This run uses the ASAP7 PDK with modified .lib files. The gates' delay, capacitance and power values were changed, so the results differ from those of the original ASAP7. The other PDK files (.lef, .gds, wire RC) are unchanged.

$ cat src/rtl/note_src_arbiter.sv
// Two-source round-robin arbiter for a shared 4-bit note/digit bus.
// Owns the downstream 2:1 mux select and republishes the owner's data one
// cycle after the grant, with a minimum-hold counter for fair time-slicing.
module note_src_arbiter #(
    parameter int unsigned HOLD_CYCLES = 4,
    parameter int unsigned CNT_W       = 8
) (
    input  logic       clk,
    input  logic       rst_n,
    input  logic       req0,
    input  logic       req1,
    input  logic [3:0] data0,
    input  logic [3:0] data1,
    output logic       gnt0,
    output logic       gnt1,
    output logic       sel,
    output logic [3:0] out,
    output logic       out_valid
);

    localparam int unsigned DATA_W = 4;
    localparam logic [CNT_W-1:0] HOLD_MAX = CNT_W'(HOLD_CYCLES - 1);

    typedef enum logic [1:0] {
        ST_IDLE = 2'd0,
        ST_OWN0 = 2'd1,
        ST_OWN1 = 2'd2
    } state_t;

    state_t              r_state;
    state_t              w_next;
    logic [CNT_W-1:0]    r_hold_cnt;
    logic [CNT_W-1:0]    w_hold_nxt;
    logic                r_last_grant;
    logic                w_last_nxt;
    logic                w_hold_done;
    logic                r_gnt0;
    logic                r_gnt1;
    logic                r_sel;
    logic                w_sel_nxt;
    logic [DATA_W-1:0]   r_out;
    logic [DATA_W-1:0]   w_out_nxt;
    logic                r_out_valid;

    // Owner has served its minimum slice and may be pre-empted
    assign w_hold_done = (r_hold_cnt >= HOLD_MAX);

    // State register plus arbitration bookkeeping
    always_ff @(posedge clk or negedge rst_n) begin
        if (!rst_n) begin
            r_state      <= ST_IDLE;
            r_hold_cnt   <= '0;
            r_last_grant <= 1'b1;
        end else begin
            r_state      <= w_next;
            r_hold_cnt   <= w_hold_nxt;
            r_last_grant <= w_last_nxt;
        end
    end

    // Next-state: tie-break away from last owner, early release, hold-based pre-emption
    always_comb begin
        w_next     = r_state;
        w_hold_nxt = r_hold_cnt;
        w_last_nxt = r_last_grant;

        case (r_state)
            ST_IDLE: begin
                if (req0 && req1) begin
                    w_next = r_last_grant ? ST_OWN0 : ST_OWN1;
                end else if (req0) begin
                    w_next = ST_OWN0;
                end else if (req1) begin
                    w_next = ST_OWN1;
                end
            end
            ST_OWN0: begin
                if (!req0) begin
                    w_next = req1 ? ST_OWN1 : ST_IDLE;
                end else if (w_hold_done && req1) begin
                    w_next = ST_OWN1;
                end else if (!w_hold_done) begin
                    w_hold_nxt = r_hold_cnt + CNT_W'(1);
                end
            end
            ST_OWN1: begin
                if (!req1) begin
                    w_next = req0 ? ST_OWN0 : ST_IDLE;
                end else if (w_hold_done && req0) begin
                    w_next = ST_OWN0;
                end else if (!w_hold_done) begin
                    w_hold_nxt = r_hold_cnt + CNT_W'(1);
                end
            end
            default: begin
                w_next = ST_IDLE;
            end
        endcase

        // Any fresh ownership restarts the slice and records the winner
        if ((w_next != r_state) && (w_next != ST_IDLE)) begin
            w_hold_nxt = '0;
            w_last_nxt = (w_next == ST_OWN1);
        end
    end

    // Select follows the owner; held through IDLE so the mux output stays put
    always_comb begin
        w_sel_nxt = r_sel;
        if (w_next == ST_OWN1) begin
            w_sel_nxt = 1'b1;
        end else if (w_next == ST_OWN0) begin
            w_sel_nxt = 1'b0;
        end
    end

    // Data capture from the current (pre-edge) owner; IDLE keeps last value
    always_comb begin
        w_out_nxt = r_out;
        case (r_state)
            ST_OWN0: w_out_nxt = data0;
            ST_OWN1: w_out_nxt = data1;
            default: w_out_nxt = r_out;
        endcase
    end

    // Registered grants, select and published data
    always_ff @(posedge clk or negedge rst_n) begin
        if (!rst_n) begin
            r_gnt0      <= 1'b0;
            r_gnt1      <= 1'b0;
            r_sel       <= 1'b0;
            r_out       <= '0;
            r_out_valid <= 1'b0;
        end else begin
            r_gnt0      <= (w_next == ST_OWN0);
            r_gnt1      <= (w_next == ST_OWN1);
            r_sel       <= w_sel_nxt;
            r_out       <= w_out_nxt;
            r_out_valid <= (r_state != ST_IDLE);
        end
    end

    assign gnt0      = r_gnt0;
    assign gnt1      = r_gnt1;
    assign sel       = r_sel;
    assign out       = r_out;
    assign out_valid = r_out_valid;

endmodule

$ cat config.mk
export PLATFORM = asap7
export DESIGN_NAME = note_src_arbiter
export DESIGN_NICKNAME = d
export VERILOG_FILES = /design/src/rtl/note_src_arbiter.sv
export SDC_FILE = /design/constraint.sdc
export NUM_CORES = 1
export LEC_CHECK = 0
export CORE_MARGIN = 1
export CORE_UTILIZATION = 50
export CORNER = WC
export DETAILED_ROUTE_END_ITERATION = 10
export DONT_BUFFER_PORTS = 1
export GPL_TIMING_DRIVEN = 0
export PLACE_DENSITY_LB_ADDON = 0.05
export SLEW_MARGIN = 0
export SYNTH_ARGS = -nofsm -noshare
export SYNTH_HDL_FRONTEND = slang
export SYNTH_SLANG_ARGS = --single-unit
export WC_NLDM_LIB_FILES = /design/modified/asap7sc7p5t_AO_RVT_SS_nldm_211120.lib /design/modified/asap7sc7p5t_INVBUF_RVT_SS_nldm_220122.lib /design/modified/asap7sc7p5t_OA_RVT_SS_nldm_211120.lib /design/modified/asap7sc7p5t_SIMPLE_RVT_SS_nldm_211120.lib /design/modified/asap7sc7p5t_SEQ_RVT_SS_nldm_220123.lib
$ cat constraint.sdc
# times in ps, capacitances in fF
create_clock -name clk -period 690 [get_ports clk]
set_clock_uncertainty 20 [all_clocks]
set_input_delay 0 -clock clk [delete_from_list [all_inputs] [get_ports clk]]
set_output_delay 0 -clock clk [all_outputs]
set_load 5 [all_outputs]
$ cat asap7_excerpts/config.mk
# From asap7/config.mk (excerpt)
# The design's config.mk overrides what is set with ?=.
export DONT_USE_CELLS          = *x1p*_ASAP7* *xp*_ASAP7*
export DONT_USE_CELLS          += SDF* ICG*
export PLACE_DENSITY ?= 0.60
export MIN_ROUTING_LAYER       ?= M2
export MIN_CLK_ROUTING_LAYER   ?= M4
export MAX_ROUTING_LAYER       ?= M7
$ cat asap7_excerpts/tech.lef
# From asap7/lef/asap7_tech_1x_201209.lef (excerpt)
LAYER M2
  TYPE ROUTING ;
  DIRECTION HORIZONTAL ;
  WIDTH 0.018 ;
  PITCH 0.045 0.036 ;
END M2
LAYER M3
  TYPE ROUTING ;
  DIRECTION VERTICAL ;
  PITCH 0.036 ;
  WIDTH 0.018 ;
END M3
LAYER M4
  TYPE ROUTING ;
  DIRECTION HORIZONTAL ;
  PITCH 0.048 ;
  WIDTH 0.024 ;
END M4
LAYER M5
  TYPE ROUTING ;
  DIRECTION VERTICAL ;
  PITCH 0.048 ;
  WIDTH 0.024 ;
END M5
LAYER M6
  TYPE ROUTING ;
  DIRECTION HORIZONTAL ;
  PITCH 0.064 ;
  WIDTH 0.032 ;
END M6
LAYER M7
  TYPE ROUTING ;
  DIRECTION VERTICAL ;
  PITCH 0.064 ;
  WIDTH 0.032 ;
  TYPE ROUTING ;
  DIRECTION VERTICAL ;
END M7
# From asap7/lef/asap7sc7p5t_28_R_1x_220121a.lef (excerpt)
SITE asap7sc7p5t
  CLASS CORE ;
  SIZE 0.054 BY 0.270 ;
END asap7sc7p5t
$ cat asap7_excerpts/setRC.tcl
# From asap7/setRC.tcl (excerpt)
# Resistance in kohm and capacitance in fF, per um of wire. Final timing uses extracted values instead.
set_layer_rc -layer M2 -resistance 4.62311E-02 -capacitance 1.84542E-01
set_layer_rc -layer M3 -resistance 3.63251E-02 -capacitance 1.53955E-01
set_layer_rc -layer M4 -resistance 2.03083E-02 -capacitance 1.89434E-01
set_layer_rc -layer M5 -resistance 1.93005E-02 -capacitance 1.71593E-01
set_layer_rc -layer M6 -resistance 1.18619E-02 -capacitance 1.76146E-01
set_layer_rc -layer M7 -resistance 1.25311E-02 -capacitance 1.47030E-01
set_wire_rc -signal -resistance 3.23151E-02 -capacitance 1.73323E-01
set_wire_rc -clock -resistance 5.13971E-02 -capacitance 1.44549E-01
$ cat asap7_excerpts/modified/cells.lib
/* modified .lib (not the original values) */
/* Excerpt of the modified library that the flow read. It holds, for a selection of cell families,
   the type with the most instances after synthesis of the first run. It also covers part of the
   worst setup path after layout of the first run. Some of that path's arcs have their delay table,
   with only the index points near the path's slews and loads. Where several tables fit an arc's
   edges, the slowest sets its delay; tables that set no delay on this path are left out. Further
   tables are examples, with their first few index points only. Units and nominal conditions, the
   same in each file, are given once. Other cells, attributes and tables are omitted. */
/* /design/modified/asap7sc7p5t_AO_RVT_SS_nldm_211120.lib (modified) */
library (asap7sc7p5t_AO_RVT_SS_nldm_211120) {
  delay_model : table_lookup;
  capacitive_load_unit (1,ff);
  leakage_power_unit : "1pW";
  time_unit : "1ps";
  voltage_unit : "1V";
  nom_voltage : 0.63;
  lu_table_template (delay_template_7x7_x1) {
    variable_1 : input_net_transition;
    variable_2 : total_output_net_capacitance;
  }
  cell (AO21x1_ASAP7_75t_R) {
    area : 0.08748;
    leakage_power () {
      value : 1021.16;
    }
    pin (Y) {
      direction : output;
      function : "(A1 * A2) + (B)";
    }
    pin (A1) {
      direction : input;
      capacitance : 0.442475;
    }
    pin (A2) {
      direction : input;
      capacitance : 0.454297;
    }
    pin (B) {
      direction : input;
      capacitance : 0.455061;
    }
  }
  cell (AO221x1_ASAP7_75t_R) {
    area : 0.1458;
    pin (Y) {
      direction : output;
      function : "(A1 * A2) + (B1 * B2) + (C)";
      timing () {
        related_pin : "A2";
        timing_sense : positive_unate;
        timing_type : combinational;
        when : "(A1 * !B1 * !B2 * !C)";
        cell_rise (delay_template_7x7_x1) {
          index_1 ("40, 80");
          index_2 ("0.72, 1.44");
          values ( \
            "55.8642, 62.9316", \
            "67.2022, 74.3627" \
          );
        }
      }
    }
    pin (A1) {
      direction : input;
      capacitance : 0.375953;
    }
    pin (A2) {
      direction : input;
      capacitance : 0.348014;
    }
    pin (B1) {
      direction : input;
      capacitance : 0.415944;
    }
    pin (B2) {
      direction : input;
      capacitance : 0.387912;
    }
    pin (C) {
      direction : input;
      capacitance : 0.38519;
    }
  }
  cell (AOI211x1_ASAP7_75t_R) {
    area : 0.17496;
    pin (Y) {
      direction : output;
      function : "(!A1 * !B * !C) + (!A2 * !B * !C)";
      timing () {
        related_pin : "A2";
        timing_sense : negative_unate;
        timing_type : combinational;
        cell_fall (delay_template_7x7_x1) {
          index_1 ("20, 40");
          index_2 ("0.72, 1.44");
          values ( \
            "30.472, 38.3972", \
            "38.7358, 46.6862" \
          );
        }
      }
    }
    pin (A1) {
      direction : input;
      capacitance : 0.654229;
    }
    pin (A2) {
      direction : input;
      capacitance : 0.724861;
    }
    pin (B) {
      direction : input;
      capacitance : 0.7053;
    }
    pin (C) {
      direction : input;
      capacitance : 0.777792;
    }
  }
}
/* /design/modified/asap7sc7p5t_INVBUF_RVT_SS_nldm_220122.lib (modified) */
library (asap7sc7p5t_INVBUF_RVT_SS_nldm_211120) {
  lu_table_template (delay_template_7x7_x1) {
    variable_1 : input_net_transition;
    variable_2 : total_output_net_capacitance;
  }
  power_lut_template (power_template_7x7_x1) {
    variable_1 : input_transition_time;
    variable_2 : total_output_net_capacitance;
  }
  cell (BUFx6f_ASAP7_75t_R) {
    area : 0.1458;
    leakage_power () {
      value : 3224.89;
    }
    pin (Y) {
      direction : output;
      function : "A";
      timing () {
        related_pin : "A";
        timing_sense : positive_unate;
        timing_type : combinational;
        cell_rise (delay_template_7x7_x1) {
          index_1 ("20, 40, 80");
          index_2 ("2.88, 5.76, 11.52");
          values ( \
            "30.0038, 34.3235, 41.9866", \
            "37.5812, 41.8733, 49.6469", \
            "48.2577, 52.7735, 60.6574" \
          );
        }
      }
    }
    pin (A) {
      direction : input;
      capacitance : 1.15282;
    }
  }
  cell (INVx1_ASAP7_75t_R) {
    area : 0.04374;
    leakage_power () {
      value : 558.655;
    }
    pin (Y) {
      direction : output;
      function : "!A";
      timing () {
        related_pin : "A";
        timing_sense : negative_unate;
        timing_type : combinational;
        cell_rise (delay_template_7x7_x1) {
          index_1 ("5, 10, 20");
          index_2 ("0.72, 1.44, 2.88");
          values ( \
            "11.7245, 17.2555, 28.1769", \
            "13.8125, 19.3816, 30.3155", \
            "17.9478, 23.634, 34.5924" \
          );
        }
      }
      internal_power () {
        related_pin : "A";
        rise_power (power_template_7x7_x1) {
          index_1 ("5, 10");
          index_2 ("0.72, 1.44");
          values ( \
            "0.0891669, 0.0905434", \
            "0.086618, 0.08858" \
          );
        }
      }
    }
    pin (A) {
      direction : input;
      capacitance : 0.682944;
    }
  }
}
/* /design/modified/asap7sc7p5t_OA_RVT_SS_nldm_211120.lib (modified) */
library (asap7sc7p5t_OA_RVT_SS_nldm_211120) {
  lu_table_template (delay_template_7x7_x1) {
    variable_1 : input_net_transition;
    variable_2 : total_output_net_capacitance;
  }
  cell (OA211x2_ASAP7_75t_R) {
    area : 0.11664;
    leakage_power () {
      value : 1369.28;
    }
    pin (Y) {
      direction : output;
      function : "(A1 * B * C) + (A2 * B * C)";
      timing () {
        related_pin : "A1";
        timing_sense : positive_unate;
        timing_type : combinational;
        cell_rise (delay_template_7x7_x1) {
          index_1 ("5, 10");
          index_2 ("1.44, 2.88, 5.76");
          values ( \
            "29.1321, 34.156, 42.5655", \
            "30.2005, 35.212, 43.6317" \
          );
        }
      }
    }
    pin (A1) {
      direction : input;
      capacitance : 0.407266;
    }
    pin (A2) {
      direction : input;
      capacitance : 0.433263;
    }
    pin (B) {
      direction : input;
      capacitance : 0.328448;
    }
    pin (C) {
      direction : input;
      capacitance : 0.33764;
    }
  }
}
/* /design/modified/asap7sc7p5t_SIMPLE_RVT_SS_nldm_211120.lib (modified) */
library (asap7sc7p5t_SIMPLE_RVT_SS_nldm_211120) {
  lu_table_template (delay_template_7x7_x1) {
    variable_1 : input_net_transition;
    variable_2 : total_output_net_capacitance;
  }
  power_lut_template (power_template_7x7_x1) {
    variable_1 : input_transition_time;
    variable_2 : total_output_net_capacitance;
  }
  cell (AND2x2_ASAP7_75t_R) {
    area : 0.08748;
    leakage_power () {
      value : 1219.57;
    }
    pin (Y) {
      direction : output;
      function : "(A * B)";
      internal_power () {
        related_pin : "B";
        rise_power (power_template_7x7_x1) {
          index_1 ("5, 10, 20");
          index_2 ("1.44, 2.88, 5.76");
          values ( \
            "0.12774, 0.133306, 0.138249", \
            "0.126178, 0.131375, 0.136453", \
            "0.122911, 0.127725, 0.13252" \
          );
        }
      }
    }
    pin (A) {
      direction : input;
      capacitance : 0.438546;
    }
    pin (B) {
      direction : input;
      capacitance : 0.48058;
    }
  }
  cell (AND4x2_ASAP7_75t_R) {
    area : 0.11664;
    pin (Y) {
      direction : output;
      function : "(A * B * C * D)";
      timing () {
        related_pin : "C";
        timing_sense : positive_unate;
        timing_type : combinational;
        cell_rise (delay_template_7x7_x1) {
          index_1 ("10, 20, 40");
          index_2 ("1.44, 2.88");
          values ( \
            "44.8266, 51.1254", \
            "46.6307, 52.9114", \
            "49.9832, 56.2727" \
          );
        }
      }
    }
    pin (A) {
      direction : input;
      capacitance : 0.54088;
    }
    pin (B) {
      direction : input;
      capacitance : 0.499942;
    }
    pin (C) {
      direction : input;
      capacitance : 0.496386;
    }
    pin (D) {
      direction : input;
      capacitance : 0.513705;
    }
  }
  cell (NAND2x1_ASAP7_75t_R) {
    area : 0.08748;
    leakage_power () {
      value : 917.91;
    }
    pin (Y) {
      direction : output;
      function : "(!A) + (!B)";
      timing () {
        related_pin : "A";
        timing_sense : negative_unate;
        timing_type : combinational;
        cell_rise (delay_template_7x7_x1) {
          index_1 ("5, 10");
          index_2 ("0.72, 1.44, 2.88");
          values ( \
            "13.1337, 17.2982, 25.4518", \
            "14.5763, 18.7766, 26.964" \
          );
        }
      }
    }
    pin (A) {
      direction : input;
      capacitance : 1.08213;
    }
    pin (B) {
      direction : input;
      capacitance : 1.0816;
    }
  }
  cell (NOR2x1_ASAP7_75t_R) {
    area : 0.08748;
    leakage_power () {
      value : 1379.58;
    }
    pin (Y) {
      direction : output;
      function : "(!A * !B)";
      timing () {
        related_pin : "A";
        timing_sense : negative_unate;
        timing_type : combinational;
        cell_rise (delay_template_7x7_x1) {
          index_1 ("5, 10");
          index_2 ("0.72, 1.44");
          values ( \
            "16.8731, 22.4997", \
            "18.8479, 24.5163" \
          );
        }
      }
    }
    pin (A) {
      direction : input;
      capacitance : 0.789772;
    }
    pin (B) {
      direction : input;
      capacitance : 0.802749;
    }
  }
  cell (OR2x2_ASAP7_75t_R) {
    area : 0.08748;
    leakage_power () {
      value : 1781.12;
    }
    pin (Y) {
      direction : output;
      function : "(A) + (B)";
      timing () {
        related_pin : "A";
        timing_sense : positive_unate;
        timing_type : combinational;
        cell_rise (delay_template_7x7_x1) {
          index_1 ("5, 10");
          index_2 ("1.44, 2.88, 5.76");
          values ( \
            "24.9144, 29.9822, 39.1546", \
            "26.7129, 31.7759, 40.9771" \
          );
        }
      }
    }
    pin (A) {
      direction : input;
      capacitance : 0.435191;
    }
    pin (B) {
      direction : input;
      capacitance : 0.447875;
    }
  }
  cell (TIEHIx1_ASAP7_75t_R) {
    area : 0.04374;
    leakage_power () {
      value : 0.575545;
    }
    pin (H) {
      direction : output;
      function : "1";
    }
  }
  cell (XOR2x2_ASAP7_75t_R) {
    area : 0.16038;
    leakage_power () {
      value : 2468.65;
    }
    pin (Y) {
      direction : output;
      function : "(A * !B) + (!A * B)";
      timing () {
        related_pin : "A";
        timing_sense : positive_unate;
        timing_type : combinational;
        when : "!B";
        cell_rise (delay_template_7x7_x1) {
          index_1 ("5, 10");
          index_2 ("1.44, 2.88");
          values ( \
            "24.9454, 29.5561", \
            "26.0453, 30.6462" \
          );
        }
      }
    }
    pin (A) {
      direction : input;
      capacitance : 0.779475;
    }
    pin (B) {
      direction : input;
      capacitance : 0.829064;
    }
  }
}
/* /design/modified/asap7sc7p5t_SEQ_RVT_SS_nldm_220123.lib (modified) */
library (asap7sc7p5t_SEQ_RVT_SS_nldm_220123) {
  lu_table_template (delay_template_7x7) {
    variable_1 : input_net_transition;
    variable_2 : total_output_net_capacitance;
  }
  power_lut_template (passive_power_template_7x1) {
    variable_1 : input_transition_time;
  }
  cell (DFFASRHQNx1_ASAP7_75t_R) {
    area : 0.37908;
    leakage_power () {
      value : 3243.56;
    }
    pin (QN) {
      direction : output;
      function : "IQN";
      timing () {
        related_pin : "CLK";
        timing_sense : non_unate;
        timing_type : rising_edge;
        cell_rise (delay_template_7x7) {
          index_1 ("40, 80, 160");
          index_2 ("0.72, 1.44, 2.88");
          values ( \
            "69.452, 75.8768, 86.524", \
            "78.0623, 84.4873, 95.1365", \
            "90.2456, 96.6731, 107.311" \
          );
        }
      }
    }
    pin (CLK) {
      direction : input;
      capacitance : 0.403603;
      internal_power () {
        when : "(!D * !RESETN * !SETN * !QN)";
        rise_power (passive_power_template_7x1) {
          index_1 ("5, 10");
          values ( \
            "0.112502, 0.111669" \
          );
        }
      }
    }
    pin (D) {
      direction : input;
      capacitance : 0.490864;
    }
    pin (RESETN) {
      direction : input;
      capacitance : 0.654743;
    }
    pin (SETN) {
      direction : input;
      capacitance : 0.954561;
    }
    ff (IQN,IQNN) {
      clear : "!SETN";
      clocked_on : "CLK";
      next_state : "!D";
      preset : "!RESETN";
    }
  }
}
(results with the modified .lib)
-- Word-level counts from Yosys, hierarchy flattened
Cells that the tools add are included.
- bits in writable memories: 0
- logic and storage cells: 51
- input port bits: 12
- memories kept: 0
- output and inout bits: 8
- bits in latches: 0
- memory bits (read-only): 0
- register bits: 19
- eq/ne operators: 9
- bitwise operators: 0
- shift operators: 0
- multipliers: 0
- magnitude comparators: 1
- divide/modulo/power cells: 0
- $add $sub $neg: 1
- muxes and demuxes: 21
- reductions and logical operators: 11
- operators by type and width (cell ; number):
    $mux W8 ; 6
    $mux W2 ; 9
    $pmux W8 S2 ; 1
    $ne A3 B3 Y1 const B ; 4
    $add A8 B1 Y8 const B ; 1
    $ge A8 B2 Y1 const B ; 1
    $pmux W4 S2 ; 1
    $reduce_bool A2 Y1 ; 4
    $pmux W2 S3 ; 1
    $reduce_and A5 Y1 ; 1
    $eq A2 B1 Y1 const B ; 2
    $eq A2 B2 Y1 const B ; 2
    $logic_and A1 B1 Y1 ; 4
    $mux W1 ; 3
    $reduce_bool A3 Y1 ; 1
    $logic_not A2 Y1 ; 1
    $ne A2 B2 Y1 ; 1

-- Longest topological paths before layout
Gate-level depths: netlist of the first run.
- depth in word-level cells: 9
- gate-level depth with buffers: 6
- gate-level depth less buffers: 4

-- Least setup slack after synthesis of the first run
No wires, ideal clock.
- kind: reg-to-reg
- start: register r_hold_cnt[7]
- end: register r_sel, in the netlist sel
- buffers on the path: 2
- library setup time: 26.4 ps
- period minus slack after synthesis: 350.3 ps
- data required time: 643.6 ps
- setup slack: 339.7 ps
- data arrival time: 303.9 ps
- stages on the path, launching flop included: 7
- cells stage by stage: DFFASRHQNx1 -> AND4x2 -> BUFx6f -> AOI211x1 -> AOI221x1 -> AO221x1 -> BUFx3
- cells in the longest elaborated chain, start to end: 7
- elaborated cells on any way between the ends: 12
- those cells by class: order compare (1); eq/ne (2); mux (6); reduce/logical (3)
- RTL lines (what ; RTL line ; RTL):
    start: declaration ; 32 ; logic [CNT_W-1:0] r_hold_cnt;
    start signal: assignment ; 56 ; r_hold_cnt <= w_hold_nxt;
    $ge A8 B2 Y1 * ; 46 ; assign w_hold_done = (r_hold_cnt >= HOLD_MAX);
    $logic_and A1 B1 Y1 (on tied branches) ; 89, 80 ;
    $mux W2 (on tied branches) ; 89, 80 ;
    $mux W2 (on tied branches) ; 87, 78 ;
    $pmux W2 S3 * ; 67 ; case (r_state)
    $eq A2 B2 Y1 or $eq A2 B1 Y1 (tied branches) ; 110, 112 ;
    $mux W1 or $reduce_bool A2 Y1 (tied branches) ; n/a ;
    end signal: assignment ; 138 ; r_sel <= w_sel_nxt;
    end: declaration ; 39 ; logic r_sel;
Every way passes the cells marked *; elsewhere a longest branch is shown, timed or not.
A chain may end at the register's enable or synchronous reset.

-- Worst setup path after layout of the first run
- start: register r_hold_cnt[5]
- end: register r_sel, in the netlist sel
The elaborated chain is that of the path after synthesis.

-- The excerpt's cells in the synthesized netlist of the first run
- instances and area (library cell ; number ; area (um^2)):
    INVx1 ; 19 ; 0.831
    DFFASRHQNx1 ; 17 ; 6.444
    AND2x2 ; 14 ; 1.225
    AO21x1 ; 7 ; 0.612
    OA211x2 ; 5 ; 0.583
    AO221x1 ; 4 ; 0.583
    BUFx6f ; 4 ; 0.583
    NAND2x1 ; 4 ; 0.350
    NOR2x1 ; 3 ; 0.262
    AOI211x1 ; 1 ; 0.175
    XOR2x2 ; 1 ; 0.160
    AND4x2 ; 1 ; 0.117
    OR2x2 ; 1 ; 0.087
    TIEHIx1 ; 1 ; 0.044
    types not in the excerpt (12) ; 23 ; 2.654
    total ; 105 ; 14.711

-- Slew, load and delay along the final worst setup path of the first run
Extracted parasitics: loads include the wires, and delays are computed at the effective capacitance, not at the whole load.
- kind: reg-to-reg
- launch clock arrival: 74.8 ps
- arc by arc (library cell ; pins ; edge in and out ; input wire delay (ps) ; slew at the input (ps) ; fanout ; load (fF) ; arc delay (ps) ; arrival at the output (ps)):
    DFFASRHQNx1 ; CLK->QN ; rise->rise ; 0.0 ; 49.5 ; 2 ; 1.65 ; 79.4 ; 154.1
    AND4x2 ; C->Y ; rise->rise ; 0.2 ; 35.3 ; 2 ; 1.72 ; 50.4 ; 204.7
    BUFx6f ; A->Y ; rise->rise ; 0.1 ; 23.9 ; 10 ; 7.23 ; 37.3 ; 242.1
    AOI211x1 ; A2->Y ; rise->fall ; 0.6 ; 27.7 ; 1 ; 0.78 ; 34.3 ; 277.1
    AOI221x1 ; C->Y ; fall->rise ; 0.1 ; 39.5 ; 2 ; 1.12 ; 38.1 ; 315.2
    AO221x1 ; A2->Y ; rise->rise ; 0.0 ; 51.1 ; 1 ; 0.63 ; 58.2 ; 373.5
    BUFx3 ; A->Y ; rise->rise ; 0.0 ; 26.6 ; 1 ; 0.52 ; 31.0 ; 404.5
- data arrival time: 404.5 ps
- data required time: 722.1 ps
- setup slack: 317.6 ps

(results with the modified .lib)
==> impl_metrics.py, run 1 <==
metrics = {
    "sta": {
        "fin_crit_sh_pct": 53.98,
        "slew-limit-headroom_pct": 58.76,
        "rsz0062_at_grt": "no",
        "worst_slew_pin_slew_ps": 132.0,
        "max_clock_freq_ghz": 2.685,
        "maxSlewViolCount": 0,
        "fin_crit_ps": 372.4,
        "setup-violations-final": 0,
        "hold_ws_ps": 10.12,
        "hold_viol": 0,
        "tns_ps": 0,
    },
    "routing": {
        "drc": 0,
        "wl_m3_um": 111,
        "drtPass1Iterations": 3,
        "drtIter0Drc": 56,
        "wirelength_um": 250,
        "num_vias": 1030,
        "dr_wl_m4_um": 19,
        "drt-m2-wl_um": 102,
        "via_per_inst": 5.538,
        "detail-route-antenna-nets": 0,
        "wl_per_cell_um": 1.344,
    },
    "clock_tree": {
        "cts.sinks": 17,
        "cts_max_path_buffers": 2,
        "cts-root-buf": "BUFx2",
        "cts-resized-gates": 0,
        "cts_setup_buffers": 0,
        "ctsHoldBuffers": 23,
        "cts_buffers": 3,
        "clkTransAtPathRegs_ps": 50,
        "cts_tree": "built",
        "worstSkewPairLatency_ps": 75,
        "cts.htree.levels": 1,
    },
    "power": {
        "power.density_nw_per_um2": 5037,
        "ir_drop_mv": 3.456,
        "finalPower_uw": 93.12,
        "leakagePower_nw": 119.6,
    },
    "placed_design": {
        "place_hpwl_um": 171.5,
        "gp_congestion": 0.5072,
        "portBuffers": 0,
    },
    "critical_path": {
        "arrival_ps": 405,
        "cp-end-kind": "flop",
        "rr_worst_depth": 6,
        "crit_type": "reg -> reg",
        "cp.required_ps": 722,
        "setup.worst_path.start_class": "flop",
        "worstPathMaxFanout": 10,
    },
    "floorplanning": {
        "core-area_um2": 27.43,
        "die_area_um2": 55.12,
        "die_height_um": 7.424,
        "initial_core_util_pct": 53.64,
        "die_x_um": 7.424,
        "ioPinCount": 20,
        "core.rowCount": 19,
    },
    "synthesis": {
        "syn_area_um2": 14.71,
        "ys_seq_area_share_pct": 43.81,
        "yosysWarnings": 1,
        "syn_avg_cell_area_um2": 0.1401,
        "ys_ff_latch": 17,
        "synthDistinctLibCells": 26,
        "syn_inst": 105,
    },
    "layout": {
        "layout_common_cells": "BUFx2 (30), INVx1 (19), DFFASRHQNx1 (17), TIEHIx1 (17), AND2x2 (14)",
        "nNetsFinal": 161,
        "nFillCells": 158,
        "area_growth_pct": 25.67,
        "layout_commonest_cell": "BUFx2",
        "antenna_cells": 0,
        "drive_gt1_share_pct": 45.95,
        "final_util_pct": 67.41,
    },
    "global_route": {
        "grt_max_degree": 18,
        "grtUsageTotal_pct": 5.894,
        "grt_pass1_wl_um": 430,
        "grt_pass1_vias": 1017,
        "overflow": 0,
    },
    "outcome": {
        "status": "finished, final reports clean",
    },
    "job": {
        "maxCapViolCount": 0,
    },
    "min_path": {
        "min_path_type": "in -> async",
    },
}
## routing by layer
layer	track usage (%)	vias up	share of wire, %
M7	0	-	0
M6	0	0	0
M5	3.400	0	6.4
M4	2.174	14	7.6
M3	10.06	56	44
M2	13.65	550	41
M1	-	410	-
## critical path, cell delays in order, from the launching register on
cell and delay [ps]:
DFFASRHQNx1 79, AND4x2 50, BUFx6f 37, AOI211x1 34, AOI221x1 38, AO221x1 58
BUFx3 31
## path summary, 6_finish.rpt
path,start,slack [ps],end
max,r_hold_cnt[5],318,sel
min,rst_n,10,r_hold_cnt[0]
max reg2reg,r_hold_cnt[5],318,sel
min reg2reg,r_hold_cnt[2],67,r_hold_cnt[2]
max in group asynchronous,rst_n,575,r_last_grant
min in group clk,data0[0],12,out[0]
## state kept, by name, summed over array words and instances (netlist names)
name / flops
r_hold_cnt: 8
out: 4
gnt0: 1
gnt1: 1
out_valid: 1
r_last_grant: 1
sel: 1
## cells in the mapped netlist
cell / count / area [um^2]
AOI221x1: 1 / 0.2041
AND2x4: 1 / 0.1458
AND3x1: 3 / 0.2624
OA211x2: 5 / 0.5832
AO32x2: 1 / 0.1312
INVx4: 2 / 0.1750
XOR2x2: 1 / 0.1604
DFFASRHQNx1: 17 / 6.444
TIEHIx1: 1 / 0.04374
AO32x1: 1 / 0.1166
OAI21x1: 2 / 0.2333
BUFx3: 2 / 0.1750
AO31x2: 2 / 0.4666
NOR2x1: 3 / 0.2624
OA21x2: 4 / 0.4082
INVx1: 19 / 0.8311
AND2x2: 14 / 1.225
AOI211x1: 1 / 0.1750
AO21x1: 7 / 0.6124
AO221x1: 4 / 0.5832
AND5x1: 1 / 0.1166
BUFx2: 3 / 0.2187
BUFx6f: 4 / 0.5832
OR2x2: 1 / 0.08748
NAND2x1: 4 / 0.3499
AND4x2: 1 / 0.1166
## through the flow
step / setup WS [ps] / cell area, um^2 / cells
2_1_floorplan: 339.7 / 15.41 / 121
3_3_place_gp: 327.5 / 16.52 / 159
3_5_place_dp: 324.7 / 16.52 / 159
4_1_cts: 316.1 / 18.49 / 186
5_1_grt: 305.0 / 18.49 / 186
6_report: 317.6 / 18.49 / 186
## power breakdown
group / internal, mW / switching (mW) / total, mW
clock: 0.00306 / 0.00650 / 0.00956
combinational: 0.0264 / 0.0373 / 0.0638
sequential: 0.0157 / 0.00405 / 0.0197
## cell families after synthesis
group	Yosys count	synth area share, %
compound gates	28	23.89
other cells	1	0.2973
xor+xnor	1	1.090
simple gates	28	17.44
flops	17	43.81
buf+inv	30	13.48
## area by class of cell
type,count,area [um^2],share of cell area (%)
Sequential cell,17,6.444,34.86
Multi-Input combinational cell,57,6.240,33.75
Timing Repair Buffer,23,1.677,9.069
Tap cell,38,1.108,5.994
Inverter,21,1.006,5.442
Buffer,9,0.9769,5.284
Tie cell,17,0.7436,4.022
Clock buffer,4,0.2916,1.577
Power figures use the tool's default switching activity.
==> run 2: changes to the inputs <==
==> constraint.sdc (replaced) <==
# times in ps, capacitances in fF
create_clock -name clk -period 366 [get_ports clk]
set_clock_uncertainty 20 [all_clocks]
set_input_delay 0 -clock clk [delete_from_list [all_inputs] [get_ports clk]]
set_output_delay 0 -clock clk [all_outputs]
set_load 5 [all_outputs]
(results with the modified .lib)
==> run 2 against run 1 <==
Die area unchanged. Sequential share of layout area decreased by 1.1 points. Cell count increased by 4.8%. Via count increased by 6.2%. Global-route usage increased by 0.25 points. Clock power increased by 91%. Critical endpoint unchanged. Highest routed layer unchanged.
==> impl_metrics.py, run 2 (synthesized netlist as in run 1, its figures left out) <==
metrics = {
    "global_route": {
        "grt_pass1_wl_um": 450,
        "grt_most_used_layer": "M2",
        "use_m4_pct": 2.246,
        "overflow": 0,
        "grt_pass1_vias": 1045,
        "grtUsageTotal_pct": 6.148,
        "gr-usage-m3_pct": 10.95,
        "grt_max_degree": 18,
        "grt_use_m2_pct": 13.98,
    },
    "routing": {
        "num_vias": 1094,
        "wl_m3_um": 120,
        "via_per_inst": 5.610,
        "dr_wl_m4_um": 27,
        "drt-m2-wl_um": 98,
        "wl_per_cell_um": 1.344,
        "drc": 0,
        "detail-route-antenna-nets": 0,
        "drtPass1Iterations": 2,
        "drtIter0Drc": 60,
        "wirelength_um": 262,
    },
    "power": {
        "finalPower_uw": 176.5,
        "power_frac_seq_pct": 21.1,
        "p_sw_uw": 91.36,
        "p_comb_share_pct": 68.6,
        "ir_drop_mv": 6.214,
        "leakagePower_nw": 124.6,
        "clkPwrFrac_pct": 10.3,
        "internal_power_uw": 85.02,
        "switching_share_pct": 51.76,
        "power.density_nw_per_um2": 9241,
    },
    "layout": {
        "nFillCells": 155,
        "largest_register_ffs": 8,
        "fin_area_um2": 19.10,
        "drive_gt1_share_pct": 49.04,
        "nNetsFinal": 170,
        "layout_commonest_cell": "BUFx2",
        "top_register": "r_hold_cnt",
        "area_growth_pct": 29.83,
        "layoutNonFillerInstCount": 195,
        "layout_common_cells": "BUFx2 (39), INVx1 (19), DFFASRHQNx1 (17), TIEHIx1 (17), AND2x2 (14)",
        "antenna_cells": 0,
    },
    "min_path": {
        "min_path_type": "in -> async",
    },
    "critical_path": {
        "setup.worst_path.start_class": "flop",
        "cp.required_ps": 419,
        "r2r-start": "r_hold_cnt[6]",
        "setup.worst_path.start": "r_hold_cnt[6]",
        "cp-end-kind": "flop",
        "worstPathMaxFanout": 10,
        "crit_type": "reg -> reg",
        "arrival_ps": 407,
    },
    "clock_tree": {
        "cts.sinks": 17,
        "clkTransAtPathRegs_ps": 50,
        "cts_max_path_buffers": 2,
        "cts_buffers": 3,
        "cts.htree.levels": 1,
        "worstSkewPairLatency_ps": 75,
        "cts-root-buf": "BUFx2",
        "cts_tree": "built",
    },
    "sta": {
        "maxSlewViolCount": 0,
        "worst_slew_pin_slew_ps": 129.7,
        "rsz0062_at_grt": "no",
        "fin_crit_ps": 354.4,
        "hold_viol": 0,
        "setup-violations-final": 0,
        "tns_ps": 0,
        "fin_crit_sh_pct": 96.83,
        "slew-limit-headroom_pct": 59.46,
        "max_clock_freq_ghz": 2.822,
        "setup_ws_ps": 11.59,
    },
    "placed_design": {
        "post-place-ws_ps": 0.6690,
        "portBuffers": 0,
        "placed_area_um2": 16.52,
        "place_hpwl_um": 171.5,
        "gp_congestion": 0.5072,
        "dp_cells": 159,
    },
    "floorplanning": {
        "core-area_um2": 27.43,
        "die_height_um": 7.424,
        "initial_core_util_pct": 53.64,
        "ioPinCount": 20,
        "core.rowCount": 19,
        "die_area_um2": 55.12,
        "die_x_um": 7.424,
    },
    "outcome": {
        "status": "finished, final reports clean",
    },
    "job": {
        "maxCapViolCount": 0,
    },
}
-- run 2: cell count changes in the layout (fill, tap and decap cells not counted) --
| cell | delta |
|---|---|
| BUFx2 | +9 |
| INVx4 | -1 |
| INVx5 | +1 |
| BUFx6f | -1 |
| BUFx3 | +1 |
-- run 2: path summary, 6_finish.rpt --
| check | slack [ps] | depth (start not counted) | end |
|---|---|---|---|
| setup / recovery | 12 | 6 | sel |
| hold / removal | 9 | 4 | r_hold_cnt[0] |
| setup reg to reg | 12 | 6 | sel |
| hold reg to reg | 67 | 2 | r_hold_cnt[2] |
| max in group asynchronous | 254 | 4 | r_last_grant |
| min in group clk | 10 | 4 | out[0] |
-- run 2: final cells by class --
cell class	instances	area (um^2)	share of cell area (%)
Tie cell	17	0.7436	3.893
Buffer	8	0.8311	4.351
Multi-Input combinational cell	57	6.240	32.67
Tap cell	38	1.108	5.802
Sequential cell	17	6.444	33.74
Inverter	21	1.021	5.344
Timing Repair Buffer	33	2.420	12.67
Clock buffer	4	0.2916	1.527
-- run 2: per-layer routing --
metal	up-vias	part of all wire, %
M7	-	0
M4	13	10
M5	0	5.7
M3	71	46
M2	582	37
M1	428	-
M6	0	0
-- run 2: timing repair --
action	CTS	global route
endpoints found under the setup margin	1	1
setup buffers	2	7
resized for setup	0	1
hold buffers	24	0
endpoints found under the hold margin	33	0
-- run 2: power groups by stage --
stage | combinational (mW) | clock (mW) | sequential (mW)
final | 0.121 | 0.0183 | 0.0372
after CTS | 0.117 | 0.0187 | 0.0372
after floorplan | 0.0959 | 0 | 0.0368
after global routing | 0.128 | 0.0197 | 0.0380
after global placement | 0.104 | 0 | 0.0376
after detailed placement | 0.104 | 0 | 0.0378
-- run 2: metrics by stage --
step	hold slack [ps]	utilization [%]
finish	8.930	69.64
floorplan	-53.85	-
detailed placement	-52.42	60.23
global route	7.127	69.64
CTS	6.711	68.26
global placement	-52.28	60.23
-- run 2: worst max-delay path, cell delays in order, from the launching register on --
cell and delay (ps):
DFFASRHQNx1 81, OA211x2 51, BUFx6f 39, AOI211x1 30, AOI221x1 35, AO221x1 63, BUFx3 33
==> run 3: changes to the inputs <==
==> constraint.sdc (replaced) <==
# times in ps, capacitances in fF
create_clock -name clk -period 366 [get_ports clk]
set_clock_uncertainty 20 [all_clocks]
set_input_delay 0 -clock clk [delete_from_list [all_inputs] [get_ports clk]]
set_output_delay 0 -clock clk [all_outputs]
set_load 10 [all_outputs]
(results with the modified .lib)
==> run 3 against run 2 <==
Clock-buffer cell count is the same. Cell count is 0.51% higher. Maximum frequency decreased by 1.2%. Sequential power up 1%. Hold slack worse by 2.6 ps. Largest power group unchanged.
==> impl_metrics.py, run 3 (synthesized netlist as in run 1, its figures left out) <==
metrics = {
    "power": {
        "p_comb_share_pct": 72.2,
        "ir_drop_mv": 7.557,
        "leakagePower_nw": 128.6,
        "p_sw_uw": 114.1,
        "switching_share_pct": 56.87,
        "clkPwrFrac_pct": 9.0,
        "internal_power_uw": 86.37,
        "power.density_nw_per_um2": 10280,
        "power_frac_seq_pct": 18.8,
    },
    "floorplanning": {
        "core.rowCount": 19,
        "die_area_um2": 55.12,
        "die_height_um": 7.424,
        "die_x_um": 7.424,
        "initial_core_util_pct": 53.64,
        "core-area_um2": 27.43,
        "ioPinCount": 20,
    },
    "sta": {
        "fin_crit_ps": 358.9,
        "worst_slew_pin_slew_ps": 193.9,
        "maxSlewViolCount": 0,
        "slew-limit-headroom_pct": 39.39,
        "hold_viol": 0,
        "setup-violations-final": 0,
        "fin_crit_sh_pct": 98.06,
        "max_clock_freq_ghz": 2.786,
        "hold_ws_ps": 6.361,
    },
    "layout": {
        "area_growth_pct": 32.61,
        "top_register": "r_hold_cnt",
        "drive_gt1_share_pct": 49.37,
        "fin_area_um2": 19.51,
        "layout_commonest_cell": "BUFx2",
        "largest_register_ffs": 8,
        "antenna_cells": 0,
        "nNetsFinal": 171,
        "layout_common_cells": "BUFx2 (40), INVx1 (19), DFFASRHQNx1 (17), TIEHIx1 (17), AND2x2 (13)",
    },
    "clock_tree": {
        "worstSkewPairLatency_ps": 75,
        "cts.htree.levels": 1,
        "cts-root-buf": "BUFx2",
        "cts_max_path_buffers": 2,
        "clkTransAtPathRegs_ps": 48,
        "cts_buffers": 3,
        "cts_tree": "built",
        "cts.sinks": 17,
    },
    "routing": {
        "wl_m3_um": 120,
        "drtPass1Iterations": 2,
        "wl_per_cell_um": 1.367,
        "drc": 0,
        "drt-m2-wl_um": 101,
        "via_per_inst": 5.622,
        "detail-route-antenna-nets": 0,
        "num_vias": 1102,
        "drtIter0Drc": 36,
        "wirelength_um": 268,
        "dr_wl_m4_um": 29,
    },
    "critical_path": {
        "arrival_ps": 417,
        "worstPathMaxFanout": 5,
        "cp.required_ps": 424,
        "setup.worst_path.start_class": "flop",
        "cp-end-kind": "flop",
        "crit_type": "reg -> reg",
    },
    "global_route": {
        "grt_max_degree": 18,
        "grt_pass1_vias": 1033,
        "grtUsageTotal_pct": 6.123,
        "grt_pass1_wl_um": 448,
        "overflow": 0,
    },
    "outcome": {
        "status": "finished, final reports clean",
    },
    "placed_design": {
        "placed_area_um2": 16.52,
        "gp_congestion": 0.5072,
        "place_hpwl_um": 171.5,
        "portBuffers": 0,
    },
    "job": {
        "maxCapViolCount": 0,
    },
    "min_path": {
        "min_path_type": "in -> reg",
    },
}
-- run 3: power groups by stage --
stage | Combinational, mW | Sequential [mW] | Clock (mW)
2_1_floorplan | 0.116 | 0.0368 | 0
3_3_place_gp | 0.124 | 0.0376 | 0
3_5_place_dp | 0.124 | 0.0378 | 0
4_1_cts | 0.137 | 0.0372 | 0.0187
5_1_grt | 0.151 | 0.0384 | 0.0197
6_report | 0.145 | 0.0377 | 0.0181
-- run 3: final timing paths --
path                               start            end  slack (ps)  depth (start not counted)
max in group asynchronous          rst_n   r_last_grant         254                          4
min in group asynchronous          rst_n  r_hold_cnt[0]           9                          4
min                             data1[0]         out[0]           6                          4
max                                 gnt1            sel           7                          6
min reg2reg                r_hold_cnt[2]  r_hold_cnt[2]          67                          2
max reg2reg                         gnt1            sel           7                          6
-- run 3: stage by stage --
step	total power, mW	cells	setup WS (ps)	utilization [%]	setup TNS, ps
after floorplan	0.1530	121	11.00	-	0
after global placement	0.1615	159	-2.713	60.23	-2.713
after detailed placement	0.1618	159	-2.508	60.23	-2.508
after CTS	0.1927	189	1.476	68.37	0
after global routing	0.2095	196	-0.6577	71.13	-0.6577
final	0.2006	196	7.114	71.13	0
-- run 3: worst max-delay path: stages, from the launching register on --
cell	delay (ps)
DFFASRHQNx1	88
BUFx6f	48
AND2x2	31
AND2x4	25
AO32x1	56
AO221x1	58
BUFx3	34
-- run 3: routing by layer --
metal  vias up  global-route usage [%]  share of wire (%)
M7           -                       0                  0
M6           0                       0                  0
M5           0                   3.252                6.0
M4          14                   2.246                 11
M3          71                   10.83                 45
M2         587                   13.98                 38
M1         430                       -                  -
-- run 3: final cells by class --
cell class / instances / area (um^2)
multi-input cells: 57 / 6.299
fillers: 146 / 7.917
inverters: 21 / 1.298
clock buffers: 4 / 0.2916
repair buffers: 34 / 2.493
tie cells: 17 / 0.7436
well taps: 38 / 1.108
flip-flops and latches: 17 / 6.444
plain buffers: 8 / 0.8311
-- run 3: what timing repair did --
item                                    in CTS  in global routing
gates resized for setup                      2                  5
endpoints found under the setup margin       1                  1
cloned                                       0                  1
setup buffers                                2                  7
hold buffers                                24                  0
pin swaps                                    0                  2
endpoints found under the hold margin       33                  0
